`src/rtl/multiplicador_seq_param.sv`:
```
// Sequential shift-add multiplier with generic operand width and optional
// two's-complement mode; one product every WIDTH+2 cycles.
module multiplicador_seq_param #(
  parameter int WIDTH     = 8,
  parameter int SIGNED_EN = 1,
  localparam int CNT_W    = $clog2(WIDTH + 2)
) (
  input  logic                 clk,
  input  logic                 rst,
  input  logic                 start,
  input  logic                 signed_mode,
  input  logic [WIDTH-1:0]     a,
  input  logic [WIDTH-1:0]     b,
  output logic [2*WIDTH-1:0]   product,
  output logic                 busy,
  output logic                 load_signal,
  output logic                 calc_signal,
  output logic                 done_signal,
  output logic [CNT_W-1:0]     count
);

  localparam logic [CNT_W-1:0] CNT_DONE = CNT_W'(WIDTH + 1);
  localparam bit               SGN_EN   = (SIGNED_EN != 0);

  // Magnitude of a two's-complement operand; the most negative value maps
  // onto itself, which is the correct unsigned magnitude.
  function automatic logic [WIDTH-1:0] abs_w(input logic [WIDTH-1:0] v);
    return v[WIDTH-1] ? (~v + 1'b1) : v;
  endfunction

  function automatic logic [2*WIDTH-1:0] neg_p(input logic [2*WIDTH-1:0] v);
    return ~v + 1'b1;
  endfunction

  logic [CNT_W-1:0] count_q, count_d;
  logic [WIDTH-1:0] m_q, m_d;
  logic [WIDTH-1:0] q_q, q_d;
  logic [WIDTH-1:0] h_q, h_d;
  logic             s_q, s_d;
  logic [WIDTH:0]   sum;
  logic             sgn;

  assign load_signal = (count_q == '0);
  assign done_signal = (count_q == CNT_DONE);
  assign calc_signal = !load_signal && !done_signal;
  assign busy        = !load_signal;
  assign count       = count_q;

  always_comb begin
    count_d = count_q;
    m_d     = m_q;
    q_d     = q_q;
    h_d     = h_q;
    s_d     = s_q;
    sum     = '0;
    sgn     = signed_mode & SGN_EN;
    if (load_signal) begin
      if (start) begin
        m_d     = sgn ? abs_w(a) : a;
        q_d     = sgn ? abs_w(b) : b;
        s_d     = sgn & (a[WIDTH-1] ^ b[WIDTH-1]);
        h_d     = '0;
        count_d = CNT_W'(1);
      end
    end else if (calc_signal) begin
      // Carry of the add drops straight into H's MSB during the shift.
      sum     = {1'b0, h_q} + {1'b0, (q_q[0] ? m_q : '0)};
      h_d     = sum[WIDTH:1];
      q_d     = {sum[0], q_q[WIDTH-1:1]};
      count_d = count_q + 1'b1;
    end else begin
      count_d = '0;
    end
  end

  always_ff @(posedge clk) begin
    if (rst) begin
      count_q <= '0;
      m_q     <= '0;
      q_q     <= '0;
      h_q     <= '0;
      s_q     <= 1'b0;
    end else begin
      count_q <= count_d;
      m_q     <= m_d;
      q_q     <= q_d;
      h_q     <= h_d;
      s_q     <= s_d;
    end
  end

  assign product = s_q ? neg_p({h_q, q_q}) : {h_q, q_q};

endmodule

```
`config.mk`:
```
export PLATFORM = asap7
export DESIGN_NAME = multiplicador_seq_param
export DESIGN_NICKNAME = d
export VERILOG_FILES = /design/src/rtl/multiplicador_seq_param.sv
export SDC_FILE = /design/constraint.sdc
export NUM_CORES = 1
export LEC_CHECK = 0
export BUFFER_PORTS_ARGS = -buffer_cell BUFx2_ASAP7_75t_R
export CAP_MARGIN = 10
export CELL_PAD_IN_SITES_DETAIL_PLACEMENT = 1
export CELL_PAD_IN_SITES_GLOBAL_PLACEMENT = 1
export CORE_AREA = 1 1 10.3 12.8
export CORNER = BC
export DETAILED_ROUTE_END_ITERATION = 10
export DIE_AREA = 0 0 11.3 13.8
export PLACE_DENSITY_LB_ADDON = 0.05
export SLEW_MARGIN = 25
export SYNTH_ARGS = -nofsm -noshare
export SYNTH_HDL_FRONTEND = slang
export SYNTH_SLANG_ARGS = --single-unit
```
`constraint.sdc`:
```
# times in ps, capacitances in fF
create_clock -name clk -period 190 [get_ports clk]
set_clock_uncertainty 10 [all_clocks]
set_input_delay 9.5 -clock clk [delete_from_list [all_inputs] [get_ports clk]]
set_output_delay 9.5 -clock clk [all_outputs]
set_load 1 [all_outputs]
```
`asap7_excerpts/config.mk`:
```
# Some lines of asap7/config.mk
# A value set with ?= is a default, which the design's own settings replace.
export DONT_USE_CELLS          = *x1p*_ASAP7* *xp*_ASAP7*
export DONT_USE_CELLS          += SDF* ICG*
export IO_PLACER_H             ?= M4
export IO_PLACER_V             ?= M5
export MIN_ROUTING_LAYER       ?= M2
export MIN_CLK_ROUTING_LAYER   ?= M4
export MAX_ROUTING_LAYER       ?= M7
```
`asap7_excerpts/tech.lef`:
```
# Some lines of asap7/lef/asap7_tech_1x_201209.lef
LAYER M2
  TYPE ROUTING ;
  DIRECTION HORIZONTAL ;
  WIDTH 0.018 ;
  PITCH 0.045 0.036 ;
END M2
LAYER M3
  TYPE ROUTING ;
  DIRECTION VERTICAL ;
  PITCH 0.036 ;
  WIDTH 0.018 ;
END M3
LAYER M4
  TYPE ROUTING ;
  DIRECTION HORIZONTAL ;
  PITCH 0.048 ;
  WIDTH 0.024 ;
END M4
LAYER M5
  TYPE ROUTING ;
  DIRECTION VERTICAL ;
  PITCH 0.048 ;
  WIDTH 0.024 ;
END M5
LAYER M6
  TYPE ROUTING ;
  DIRECTION HORIZONTAL ;
  PITCH 0.064 ;
  WIDTH 0.032 ;
END M6
LAYER M7
  TYPE ROUTING ;
  DIRECTION VERTICAL ;
  PITCH 0.064 ;
  WIDTH 0.032 ;
  TYPE ROUTING ;
  DIRECTION VERTICAL ;
END M7
# Some lines of asap7/lef/asap7sc7p5t_28_R_1x_220121a.lef
SITE asap7sc7p5t
  CLASS CORE ;
  SIZE 0.054 BY 0.270 ;
END asap7sc7p5t
```
`asap7_excerpts/setRC.tcl`:
```
# Some lines of asap7/setRC.tcl
# Resistance in kohm and capacitance in fF, per um of wire. Final timing uses extracted values instead.
set_layer_rc -layer M2 -resistance 4.62311E-02 -capacitance 1.84542E-01
set_layer_rc -layer M3 -resistance 3.63251E-02 -capacitance 1.53955E-01
set_layer_rc -layer M4 -resistance 2.03083E-02 -capacitance 1.89434E-01
set_layer_rc -layer M5 -resistance 1.93005E-02 -capacitance 1.71593E-01
set_layer_rc -layer M6 -resistance 1.18619E-02 -capacitance 1.76146E-01
set_layer_rc -layer M7 -resistance 1.25311E-02 -capacitance 1.47030E-01
set_wire_rc -signal -resistance 3.23151E-02 -capacitance 1.73323E-01
set_wire_rc -clock -resistance 5.13971E-02 -capacitance 1.44549E-01
```
`asap7_excerpts/cells.lib`:
```
/* An excerpt, not the whole library; the values are those that the flow read. It holds, for a
   selection of cell families, the type with the most total area after synthesis of the first run.
   Some cells of the worst setup path after synthesis of the first run are included. Delay tables
   are given for some arcs of that path, cut to the rows and columns near its slews and loads. Of an
   arc's conditions, only those that set its delay on the path are kept. The other tables are
   samples, cut to their first index points. All files have the units and conditions of the first.
   Everything else is left out. */
/* asap7/lib/NLDM/asap7sc7p5t_AO_RVT_FF_nldm_211120.lib.gz */
library (asap7sc7p5t_AO_RVT_FF_nldm_211120) {
  delay_model : table_lookup;
  capacitive_load_unit (1,ff);
  leakage_power_unit : "1pW";
  time_unit : "1ps";
  voltage_unit : "1V";
  nom_temperature : 0;
  nom_voltage : 0.77;
  operating_conditions (PVT_0P77V_0C) {
    process : 1;
    temperature : 0;
    voltage : 0.77;
  }
  lu_table_template (delay_template_7x7_x1) {
    variable_1 : input_net_transition;
    variable_2 : total_output_net_capacitance;
  }
  cell (AO21x1_ASAP7_75t_R) {
    area : 0.08748;
    leakage_power () {
      value : 82.0151;
    }
    pin (Y) {
      direction : output;
      function : "(A1 * A2) + (B)";
    }
    pin (A1) {
      direction : input;
      capacitance : 0.620008;
    }
    pin (A2) {
      direction : input;
      capacitance : 0.634173;
    }
    pin (B) {
      direction : input;
      capacitance : 0.634463;
    }
  }
  cell (AO21x2_ASAP7_75t_R) {
    area : 0.10206;
    pin (Y) {
      direction : output;
      function : "(A1 * A2) + (B)";
      timing () {
        related_pin : "A2";
        timing_sense : positive_unate;
        timing_type : combinational;
        cell_rise (delay_template_7x7_x1) {
          index_1 ("10, 20");
          index_2 ("1.44, 2.88");
          values ( \
            "16.5757, 19.0694", \
            "19.1779, 21.6981" \
          );
        }
      }
    }
    pin (A1) {
      direction : input;
      capacitance : 0.619635;
    }
    pin (A2) {
      direction : input;
      capacitance : 0.635558;
    }
    pin (B) {
      direction : input;
      capacitance : 0.635811;
    }
  }
}
/* asap7/lib/NLDM/asap7sc7p5t_OA_RVT_FF_nldm_211120.lib.gz */
library (asap7sc7p5t_OA_RVT_FF_nldm_211120) {
  cell (OA211x2_ASAP7_75t_R) {
    area : 0.11664;
    leakage_power () {
      value : 109.87;
    }
    pin (Y) {
      direction : output;
      function : "(A1 * B * C) + (A2 * B * C)";
    }
    pin (A1) {
      direction : input;
      capacitance : 0.541166;
    }
    pin (A2) {
      direction : input;
      capacitance : 0.570419;
    }
    pin (B) {
      direction : input;
      capacitance : 0.437017;
    }
    pin (C) {
      direction : input;
      capacitance : 0.447261;
    }
  }
}
/* asap7/lib/NLDM/asap7sc7p5t_SIMPLE_RVT_FF_nldm_211120.lib.gz */
library (asap7sc7p5t_SIMPLE_RVT_FF_nldm_250407) {
  lu_table_template (delay_template_7x7) {
    variable_1 : input_net_transition;
    variable_2 : total_output_net_capacitance;
  }
  power_lut_template (power_template_7x7) {
    variable_1 : input_transition_time;
    variable_2 : total_output_net_capacitance;
  }
  cell (AND3x2_ASAP7_75t_R) {
    area : 0.10206;
    pin (Y) {
      direction : output;
      function : "(A * B * C)";
      timing () {
        related_pin : "C";
        timing_sense : positive_unate;
        timing_type : combinational;
        cell_rise (delay_template_7x7) {
          index_1 ("20, 40");
          index_2 ("1.44, 2.88");
          values ( \
            "22.8341, 25.763", \
            "24.8464, 27.8319" \
          );
        }
      }
    }
    pin (A) {
      direction : input;
      capacitance : 0.654126;
    }
    pin (B) {
      direction : input;
      capacitance : 0.612335;
    }
    pin (C) {
      direction : input;
      capacitance : 0.645518;
    }
  }
  cell (AND4x2_ASAP7_75t_R) {
    area : 0.11664;
    pin (Y) {
      direction : output;
      function : "(A * B * C * D)";
      timing () {
        related_pin : "A";
        timing_sense : positive_unate;
        timing_type : combinational;
        cell_rise (delay_template_7x7) {
          index_1 ("20, 40");
          index_2 ("1.44, 2.88, 5.76");
          values ( \
            "27.6553, 30.9214, 36.2378", \
            "32.4996, 35.8135, 41.1713" \
          );
        }
      }
    }
    pin (A) {
      direction : input;
      capacitance : 0.656848;
    }
    pin (B) {
      direction : input;
      capacitance : 0.613642;
    }
    pin (C) {
      direction : input;
      capacitance : 0.611367;
    }
    pin (D) {
      direction : input;
      capacitance : 0.629098;
    }
  }
  cell (AND5x2_ASAP7_75t_R) {
    area : 0.2916;
    pin (Y) {
      direction : output;
      function : "(A * B * C * D * E)";
      timing () {
        related_pin : "D";
        timing_sense : positive_unate;
        timing_type : combinational;
        cell_rise (delay_template_7x7) {
          index_1 ("20, 40");
          index_2 ("5.76, 11.52, 23.04");
          values ( \
            "38.3119, 47.3859, 63.571", \
            "40.7251, 49.857, 66.0272" \
          );
        }
      }
    }
    pin (A) {
      direction : input;
      capacitance : 1.08663;
    }
    pin (B) {
      direction : input;
      capacitance : 1.0386;
    }
    pin (C) {
      direction : input;
      capacitance : 1.07039;
    }
    pin (D) {
      direction : input;
      capacitance : 1.03709;
    }
    pin (E) {
      direction : input;
      capacitance : 1.02537;
    }
  }
  cell (XNOR2x2_ASAP7_75t_R) {
    area : 0.16038;
    cell_leakage_power : 154.365;
    leakage_power () {
      value : 154.365;
    }
    pin (Y) {
      direction : output;
      function : "(A * B) + (!A * !B)";
      internal_power () {
        related_pin : "B";
        rise_power (power_template_7x7) {
          index_1 ("5, 10, 20");
          index_2 ("1.44, 2.88");
          values ( \
            "1.28126, 1.30148", \
            "1.26902, 1.28803", \
            "1.2616, 1.28099" \
          );
        }
      }
    }
    pin (A) {
      direction : input;
      capacitance : 1.08224;
    }
    pin (B) {
      direction : input;
      capacitance : 1.01434;
    }
  }
  cell (XOR2x1_ASAP7_75t_R) {
    area : 0.17496;
    pin (Y) {
      direction : output;
      function : "(A * !B) + (!A * B)";
      timing () {
        related_pin : "B";
        timing_sense : positive_unate;
        timing_type : combinational;
        when : "!A";
        cell_rise (delay_template_7x7) {
          index_1 ("5, 10, 20");
          index_2 ("0.72, 1.44, 2.88");
          values ( \
            "13.5361, 15.4472, 19.0917", \
            "14.7802, 16.7074, 20.405", \
            "16.7028, 18.7044, 22.4823" \
          );
        }
      }
    }
    pin (A) {
      direction : input;
      capacitance : 1.70045;
    }
    pin (B) {
      direction : input;
      capacitance : 1.69692;
    }
  }
}
/* asap7/lib/NLDM/asap7sc7p5t_SEQ_RVT_FF_nldm_220123.lib */
library (asap7sc7p5t_SEQ_RVT_FF_nldm_220123) {
  lu_table_template (delay_template_7x7) {
    variable_1 : input_net_transition;
    variable_2 : total_output_net_capacitance;
  }
  power_lut_template (passive_power_template_7x1) {
    variable_1 : input_transition_time;
  }
  cell (DFFHQNx1_ASAP7_75t_R) {
    area : 0.2916;
    leakage_power () {
      value : 150.698;
    }
    pin (QN) {
      direction : output;
      function : "IQN";
      timing () {
        related_pin : "CLK";
        timing_sense : non_unate;
        timing_type : rising_edge;
        cell_rise (delay_template_7x7) {
          index_1 ("5, 10, 20");
          index_2 ("2.88, 5.76");
          values ( \
            "42.5329, 51.6495", \
            "44.0722, 53.2093", \
            "46.6707, 55.7888" \
          );
        }
      }
    }
    pin (CLK) {
      direction : input;
      capacitance : 0.52201;
      internal_power () {
        when : "(!D * !QN)";
        fall_power (passive_power_template_7x1) {
          index_1 ("5, 10");
          values ( \
            "0.729938, 0.724046" \
          );
        }
      }
    }
    pin (D) {
      direction : input;
      capacitance : 0.62135;
    }
    ff (IQN,IQNN) {
      clocked_on : "CLK";
      next_state : "!D";
    }
  }
}
```
== Use of the excerpt's cells after synthesis of the first run ==
{| class="wikitable"
|+ Cells by type
! cell type !! number !! area of all instances (um^2)
|-
| DFFHQNx1 || 29 || 8.456
|-
| XNOR2x2 || 21 || 3.368
|-
| AO21x1 || 23 || 2.012
|-
| OA211x2 || 16 || 1.866
|-
| AND5x2 || 1 || 0.292
|-
| AND4x2 || 2 || 0.233
|-
| XOR2x1 || 1 || 0.175
|-
| AND3x2 || 1 || 0.102
|-
| AO21x2 || 1 || 0.102
|-
| types not in the excerpt (35) || 187 || 19.975
|-
| total || 282 || 36.581
|}

== Worst setup path after synthesis of the first run, arc by arc ==
No wires, ideal clock.

* Kind: register to output
* Clock arrival at the launching flip-flop: 0.0 ps

{| class="wikitable"
|+ Arc by arc
! cell type !! arc !! edge in and out !! input slew (ps) !! fanout !! load capacitance (fF) !! cell delay (ps)
|-
| DFFHQNx1 || CLK->QN || rise->rise || 0.0 || 7 || 5.07 || 47.9
|-
| AND4x2 || A->Y || rise->rise || 38.1 || 5 || 4.01 || 37.5
|-
| AND5x2 || D->Y || rise->rise || 20.4 || 6 || 4.29 || 36.0
|-
| AND3x2 || C->Y || rise->rise || 21.0 || 2 || 1.74 || 23.5
|-
| AO21x2 || A2->Y || rise->rise || 11.3 || 1 || 1.70 || 17.4
|-
| XOR2x1 || B->Y || rise->rise || 9.4 || 1 || 1.00 || 15.4
|}

* Data arrival time: 177.7 ps
* Data required time: 170.5 ps
* Setup slack: -7.2 ps

==> run metrics, run 1 <==
Post-Syn Area 36.6 um^2; fmax 4.37 GHz; first-pass GRT wire length 1.39 mm; outcome finished with violations; vias in the first global route 3005; Via Count 2937; Post-synth ARST share 0; Hold WS 2.93 ps; final cell count without fillers 482; Leak 0.0365 uW; Register Area 8.50 um^2; GPL Wtd Cong 0.560; Syn. warnings 1; final worst-path cycle share 1.20; I/O Pins 44; cell family with most CP delay simple AND/OR/NAND/NOR gates; DP Worst Slack -11.1 ps; fillcell total 740; crit-path cells AND4x2 > AND5x2 > AND3x4 > AO21x2 > XOR2x1 > BUFx3; Gate Count Post-Synth 282; M4 usage 0.0195; clk buf depth 2; GRT Overall Usage 0.0711; Pwr Density 18600 mW/mm^2; largest net degree at the start of global routing 17; DP Wirelength 695 um; M3 Track Usage GR 0.169; layout cell share with drive strength beyond 1 0.598; Final Max Slew Viols 0; failing checks negative setup slack; Core Region 107 um^2; drt via density 6.09; final antenna-violating net count 0; H-tree levels 2; worst min-delay path class input pin to register; dpl cells 448; RSZ-0062 raised after global routing yes; PortBufs 43; # diodes 0; drt wl/cell 1.80 um; total CTS buffers 5; Mean Syn Cell Area 0.130 um^2; CP required 171 ps; Die Wd 11.3 um; area delta synth->final 36.4%; DRC 0; Final Util 0.466; Seq cells post-synth 29; Worst-path clk slew 15 ps; Setup CP Type register to primary output; CP endpoint kind primary output; syn nets 302; CP Launch Type register; final count of hold timing violations 0; root buffer cell BUFx4; Congestion Overflow GR 0; num rows 43; register area share after synthesis 0.231; Worst Path Max Fanout 2; final setup fails 19; die height 13.8 um; Final WS setup -38.6 ps; Slew HR 0.830; Clk Latency, worst-skew pair 41 ps; minimum clock period 229 ps; drt pass-1 iters 4; global routing's busiest layer M3; M2 usage 0.126; worst path arrival time 209 ps; slowest stage cell, crit path DFFHQNx2; Crit path largest cell delay 42 ps; die area 156 um^2; initial core utilization 0.341; Max Cap Viol 0; commonest non-fill, non-tap cell in the layout BUFx3; crit path buf inv count 1; Worst Tran Pin Value 54.3 ps; synth unique cells 44; CTS sink count 29; peak supply drop 4680 uV; Nets 415; Top FF cell, synth DFFHQNx1; initial DRC count 72; most frequent cells in the layout BUFx3 (56), BUFx2 (53), DFFHQNx1 (26); multi-input logic area 26.4 um^2; Routed WL 869 um; CTS tree done
## final timing paths
check	from	endpoint	slack, ps	depth (start not counted)
hold / removal	b[6]	q_q[6]	3	5
setup reg to reg	q_q[0]	h_q[6]	-16	7
hold reg to reg	q_q[5]	q_q[5]	37	2
setup / recovery	q_q[1]	product[15]	-39	6
## layer usage
metal | share of wire | vias to the layer above | wire length, um
M7 | 0 | - | 0
M6 | 0 | 0 | 0
M5 | 0.038 | 0 | 33
M4 | 0.041 | 35 | 36
M3 | 0.58 | 87 | 502
M2 | 0.34 | 1594 | 297
M1 | - | 1221 | -
## synthesized netlist by cell type (3+ instances only)
| master | n | area (um^2) |
|---|---|---|
| XNOR2x2 | 21 | 3.37 |
| AND3x1 | 16 | 1.40 |
| OA211x2 | 16 | 1.87 |
| OR3x1 | 10 | 0.875 |
| AO21x1 | 23 | 2.01 |
| XNOR2x1 | 3 | 0.525 |
| BUFx3 | 6 | 0.525 |
| XOR2x2 | 13 | 2.08 |
| NAND2x1 | 19 | 1.66 |
| AOI21x1 | 5 | 0.583 |
| NOR2x1 | 21 | 1.84 |
| AO32x1 | 3 | 0.350 |
| BUFx2 | 9 | 0.656 |
| OA21x2 | 6 | 0.612 |
| OR4x1 | 5 | 0.510 |
| DFFHQNx1 | 29 | 8.46 |
| BUFx6f | 4 | 0.583 |
| AND2x2 | 13 | 1.14 |
| AO211x2 | 3 | 0.700 |
| INVx1 | 9 | 0.394 |
| OR2x2 | 7 | 0.612 |
| AND4x1 | 3 | 0.306 |
| OAI21x1 | 5 | 0.583 |
| OAI22x1 | 9 | 1.31 |
## logic make-up (layout without fill, tap and decap cells)
group / count (synthesis) / after routing / synth area share
and+or+nand+nor: 107 / 107 / 0.283
xor gates and xnor gates: 38 / 38 / 0.168
AOI/OAI and AO/OA: 77 / 77 / 0.250
buffers and inverters: 29 / 143 / 0.0606
DFF: 29 / 29 / 0.231
adders and majority gates: 2 / 2 / 0.00717
## state kept, by name, indices dropped and copies added, names as in the netlist
register	count
q_q	8
count	4
s_q	1
m_q	8
h_q	8
## tightest hold or removal path, stage by stage
cell and delay, ps:
BUFx2 10, BUFx2 13, XNOR2x2 16, NAND2x1 4
AO32x1 13
## report_power, final
| group | switching [uW] | leakage (uW) | internal [uW] |
|---|---|---|---|
| Sequential | 22.1 | 0.00484 | 267 |
| Combinational | 200 | 0.0311 | 264 |
| Clock | 89.6 | 0.000560 | 84.9 |
## through the flow
stage	setup TNS [ps]	total power, uW	area (um^2)
floorplan	-3.15	574	36.7
global placement	-40.9	707	46.0
detailed placement	-49.6	708	46.0
CTS	-434	913	49.3
global route	-514	961	49.9
finish	-417	928	49.9
## layout make-up
type / instances / area share
repair buffers: 125 / 0.225
well taps: 86 / 0.0502
clock buffers: 7 / 0.0140
flip-flops and latches: 29 / 0.170
clock inverters: 1 / 0.00146
inverters: 10 / 0.00935
multi-input cells: 224 / 0.530
## what timing repair did
action	4_1_cts	5_1_grt
hold buffers	22	0
pin swaps	21	11
resized for setup	17	17
setup buffers	4	2
endpoints found under the setup margin	16	33
endpoints found under the hold margin	18	0
No activity file was read; power rests on OpenSTA's default activity.
==> inputs of run 2 (changes only) <==
Clock period 190 ps to 220 ps, I/O delays scaled along.
==> run 2 against run 1 <==
The flow still finishes with violations (negative setup slack). Count of clock-buffer cells in the layout is the same. Combinational power decreased by 29%. Flip-flop and latch count stayed put. Critical path type unchanged. Largest cell class unchanged. Largest power group unchanged.
==> run metrics, run 2 (same netlist as run 1, synthesis figures left out) <==
initial DRC count 56; outcome finished with violations; Power, Total 734 uW; DP Wirelength 652 um; largest net degree at the start of global routing 25; largest registers h_q: 8 flops, m_q: 8 flops, q_q: 8 flops; Final Max Slew Viols 0; FF-to-FF path depth 7; Worst Tran Pin Value 77.1 ps; root buffer cell BUFx4; # diodes 0; Nets 379; num rows 43; Max Cap Viol 0; final count of hold timing violations 0; Congestion Overflow GR 0; Worst Path Max Fanout 5; Setup CP Type register to primary output; Clk Latency, worst-skew pair 41 ps; FF-to-FF End h_q[6]; CP Launch Type register; Die Wd 11.3 um; I/O Pins 44; GRT Overall Usage 0.0671; Worst-path clk slew 16 ps; die area 156 um^2; area delta synth->final 24.1%; Core Region 107 um^2; GPL Wtd Cong 0.533; hold path endpoint s_q; Via Count 2727; Leak 0.0305 uW; drt via density 6.11; H-tree levels 2; Routed WL 825 um; fmax 4.40 GHz; most frequent cells in the layout BUFx2 (59), BUFx3 (29), DFFHQNx1 (27); DRC 0; R2R Path Start q_q[0]; peak supply drop 4330 uV; slack of the worst reg-to-reg path 7 ps; layout cell share with drive strength beyond 1 0.542; worst hold stages 4; CP endpoint kind primary output; total CTS buffers 5; final worst-path cycle share 1.03; first-pass GRT wire length 1.32 mm; Pwr Density 16200 mW/mm^2; CP required 199 ps; die height 13.8 um; drt pass-1 iters 4; failing checks negative setup slack; Slew HR 0.759; Hold Startpoint start; PortBufs 43; CTS sink count 29; Hold WS 2.00 ps; initial core utilization 0.341; worst min-delay path class input pin to register; final antenna-violating net count 0; minimum clock period 227 ps; commonest non-fill, non-tap cell in the layout BUFx2; worst path arrival time 206 ps; Final WS setup -7.06 ps; final setup fails 6; clk buf depth 2; RSZ-0062 raised after global routing yes; drt wl/cell 1.85 um; CTS tree done; vias in the first global route 2734
[run 2: cell count changes in the layout (fill, tap and decap cells not counted), moves of 2 or more]
| cell | previous run | this run |
|---|---|---|
| NOR2x1 | 18 | 20 |
| NOR2x2 | 4 | 2 |
| BUFx4f | 3 | 1 |
| BUFx6f | 14 | 2 |
| BUFx2 | 53 | 59 |
| BUFx3 | 56 | 29 |
[run 2: timing repair]
| action | in CTS | in global routing |
|---|---|---|
| endpoints found under the hold margin | 16 | 0 |
| setup endpoints to repair | 6 | 10 |
| hold buffers | 21 | 0 |
| setup buffers | 1 | 2 |
| resized for setup | 8 | 3 |
| pin swaps | 9 | 2 |
[run 2: worst max-delay path by stage]
stage,cells after the start,to,slack (ps),start
3_5_place_dp,6,h_q[6],17,q_q[0]
5_1_grt,6,product[15],-14,h_q[2]
3_3_place_gp,6,h_q[6],18,q_q[0]
6_report,6,product[12],-7,q_q[0]
4_1_cts,6,product[15],-11,q_q[0]
2_1_floorplan,5,product[15],21,q_q[0]
[run 2: report_power, final]
group / total [uW] / switching (uW) / internal (uW)
clock network: 152 / 78.5 / 73.4
registers: 254 / 23.8 / 230
logic: 328 / 152 / 176
total: 734 / 255 / 479
[run 2: area by class of cell]
class | instances | area (um^2)
clock inverters | 1 | 0.0729
fillers | 727 | 61.8
clock buffers | 7 | 0.700
flip-flops and latches | 29 | 8.49
inverters | 10 | 0.452
multi-input cells | 224 | 26.1
well taps | 86 | 2.51
repair buffers | 89 | 7.06
[run 2: critical path, stage by stage, from the launching register on]
cell and delay [ps]:
DFFHQNx1 40, AND4x2 29, AND5x2 27, BUFx6f 16
AO21x1 15, XNOR2x2 25, BUFx3 12
[run 2: metrics by stage]
step	utilization	instance area (um^2)	worst slack [ps]	instances	setup TNS [ps]
2_1_floorplan	-	36.6	21.3	282	0
3_3_place_gp	0.396	42.4	18.1	414	0
3_5_place_dp	0.396	42.4	17.4	414	0
4_1_cts	0.421	45.1	-11.3	444	-54.3
5_1_grt	0.424	45.4	-13.8	446	-69.1
6_report	0.424	45.4	-7.06	446	-30.8
[run 2: routing by layer]
layer	vias up	GRT usage	routed length, um
M4	30	0.0218	40
M6	0	0	0
M1	1147	-	-
M2	1469	0.129	298
M7	-	0	0
M5	0	0.0233	30
M3	81	0.150	455
==> inputs of run 3 (changes only) <==
Settings changed: CAP_MARGIN 10 to 30, REMOVE_ABC_BUFFERS from default to 1.
==> run 3 against run 2 <==
The flow still finishes with violations (negative setup slack). Non-clock buffer count increased by 1. Sequential share of layout area about the same. Count of clock-buffer cells in the layout unchanged. Die area unchanged. First-iteration DRC count decreased by 25%. Fmax decreased by 0.47%. Wire length increased by 2.5%. Sequential power about the same.
==> run metrics, run 3 (same netlist as run 1, synthesis figures left out) <==
Power, Total 732 uW; Setup CP Type register to primary output; top routing layer in use M5; Via Count 2819; Slew HR 0.757; final worst-path cycle share 1.04; Nets 380; layout cell share with drive strength beyond 1 0.537; DP Wirelength 658 um; Clk Latency, worst-skew pair 41 ps; M3 WL post-DR 459 um; clk buf depth 2; CP Launch Type register; drt pass-1 iters 3; Max Cap Viol 0; I/O Pins 44; Final Max Slew Viols 0; M2 WL 313 um; GRT Overall Usage 0.0684; CTS sink count 29; largest net degree at the start of global routing 25; Worst Tran Pin Value 77.9 ps; failing checks negative setup slack; drt wl/cell 1.89 um; final setup fails 6; # diodes 0; Leak 0.0307 uW; worst path arrival time 207 ps; largest registers h_q: 8 flops, m_q: 8 flops, q_q: 8 flops; most frequent cells in the layout BUFx2 (58), BUFx3 (31), DFFHQNx1 (27); CP required 199 ps; initial core utilization 0.341; root buffer cell BUFx4; area delta synth->final 24.1%; Crit path largest cell delay 41 ps; DRC 0; Final WS setup -8.14 ps; num rows 43; minimum clock period 228 ps; CTS tree done; worst min-delay path class input pin to register; crit-path cells AND4x2 > AND5x2 > AND3x4 > AO21x2 > XOR2x1 > BUFx3; Setup TNS -37.8 ps; DR WL M4 42 um; Core Region 107 um^2; Congestion Overflow GR 0; CP endpoint kind primary output; final antenna-violating net count 0; first-pass GRT wire length 1.35 mm; RSZ-0062 raised after global routing yes; vias in the first global route 2858; cell family with most CP delay simple AND/OR/NAND/NOR gates; final count of hold timing violations 0; outcome finished with violations; Die Wd 11.3 um; commonest non-fill, non-tap cell in the layout BUFx2; slowest stage cell, crit path DFFHQNx1; Worst-path clk slew 15 ps; die area 156 um^2; fmax 4.38 GHz; total CTS buffers 5; die height 13.8 um; crit path buf inv count 1; Hold WS 1.23 ps; drt via density 6.31; peak supply drop 4620 uV; GPL Wtd Cong 0.531; H-tree levels 2; Pwr Density 16100 mW/mm^2; initial DRC count 42; Routed WL 846 um; Worst Path Max Fanout 2; PortBufs 43
[run 3: changes by cell type in the layout (fill, tap and decap cells not counted)]
| cell | delta |
|---|---|
| NOR2x1 | +1 |
| NAND2x1 | +1 |
| BUFx3 | +2 |
| NAND2x2 | -1 |
| BUFx2 | -1 |
| NOR2x2 | -1 |
[run 3: worst reg2reg max path, stage delays in order (launching register included)]
cell	delay, ps
DFFHQNx1	39
BUFx3	16
BUFx6f	20
OA21x2	28
OR4x1	26
OR3x2	29
OA211x2	26
AO211x2	16
[run 3: final cells by class]
type,instances,area [um^2]
tap,86,2.51
clock buffer,7,0.700
inverter,10,0.452
multi-input combinational,224,26.0
sequential,29,8.49
fill,723,61.8
clock inverter,1,0.0729
timing repair buffer,90,7.16
[run 3: worst paths after layout]
path                from     endpoint  slack [ps]  cells after the start
max               q_q[3]  product[15]          -8                      6
min          signed_mode          s_q           1                      3
max reg2reg       q_q[0]       h_q[6]           9                      7
min reg2reg       q_q[5]       q_q[5]          37                      2
[run 3: stage by stage]
stage	cell area, um^2	instances	setup WS (ps)	util
after floorplan	34.8	263	-37.6	-
after global placement	42.5	415	19.8	0.397
after global routing	45.4	447	-14.6	0.423
final	45.4	447	-8.14	0.423
after detailed placement	42.5	415	17.6	0.397
after CTS	45.1	443	-9.59	0.420
[run 3: where the power goes]
group,total (uW),internal [uW],switching (uW),leakage (uW)
Clock,150,73.3,76.8,0.000560
Sequential,256,230,25.5,0.00481
Combinational,326,175,150,0.0253
[run 3: what timing repair did]
item | 4_1_cts | 5_1_grt
endpoints found under the setup margin | 6 | 9
hold buffers | 18 | 1
pin swaps | 8 | 1
hold endpoints to repair | 14 | 1
setup buffers | 2 | 3
resized for setup | 8 | 0
[run 3: per-layer routing]
metal	vias to the layer above	track usage
M7	-	0
M6	0	0
M5	0	0.0241
M4	30	0.0237
M3	86	0.152
M2	1553	0.130
M1	1150	-
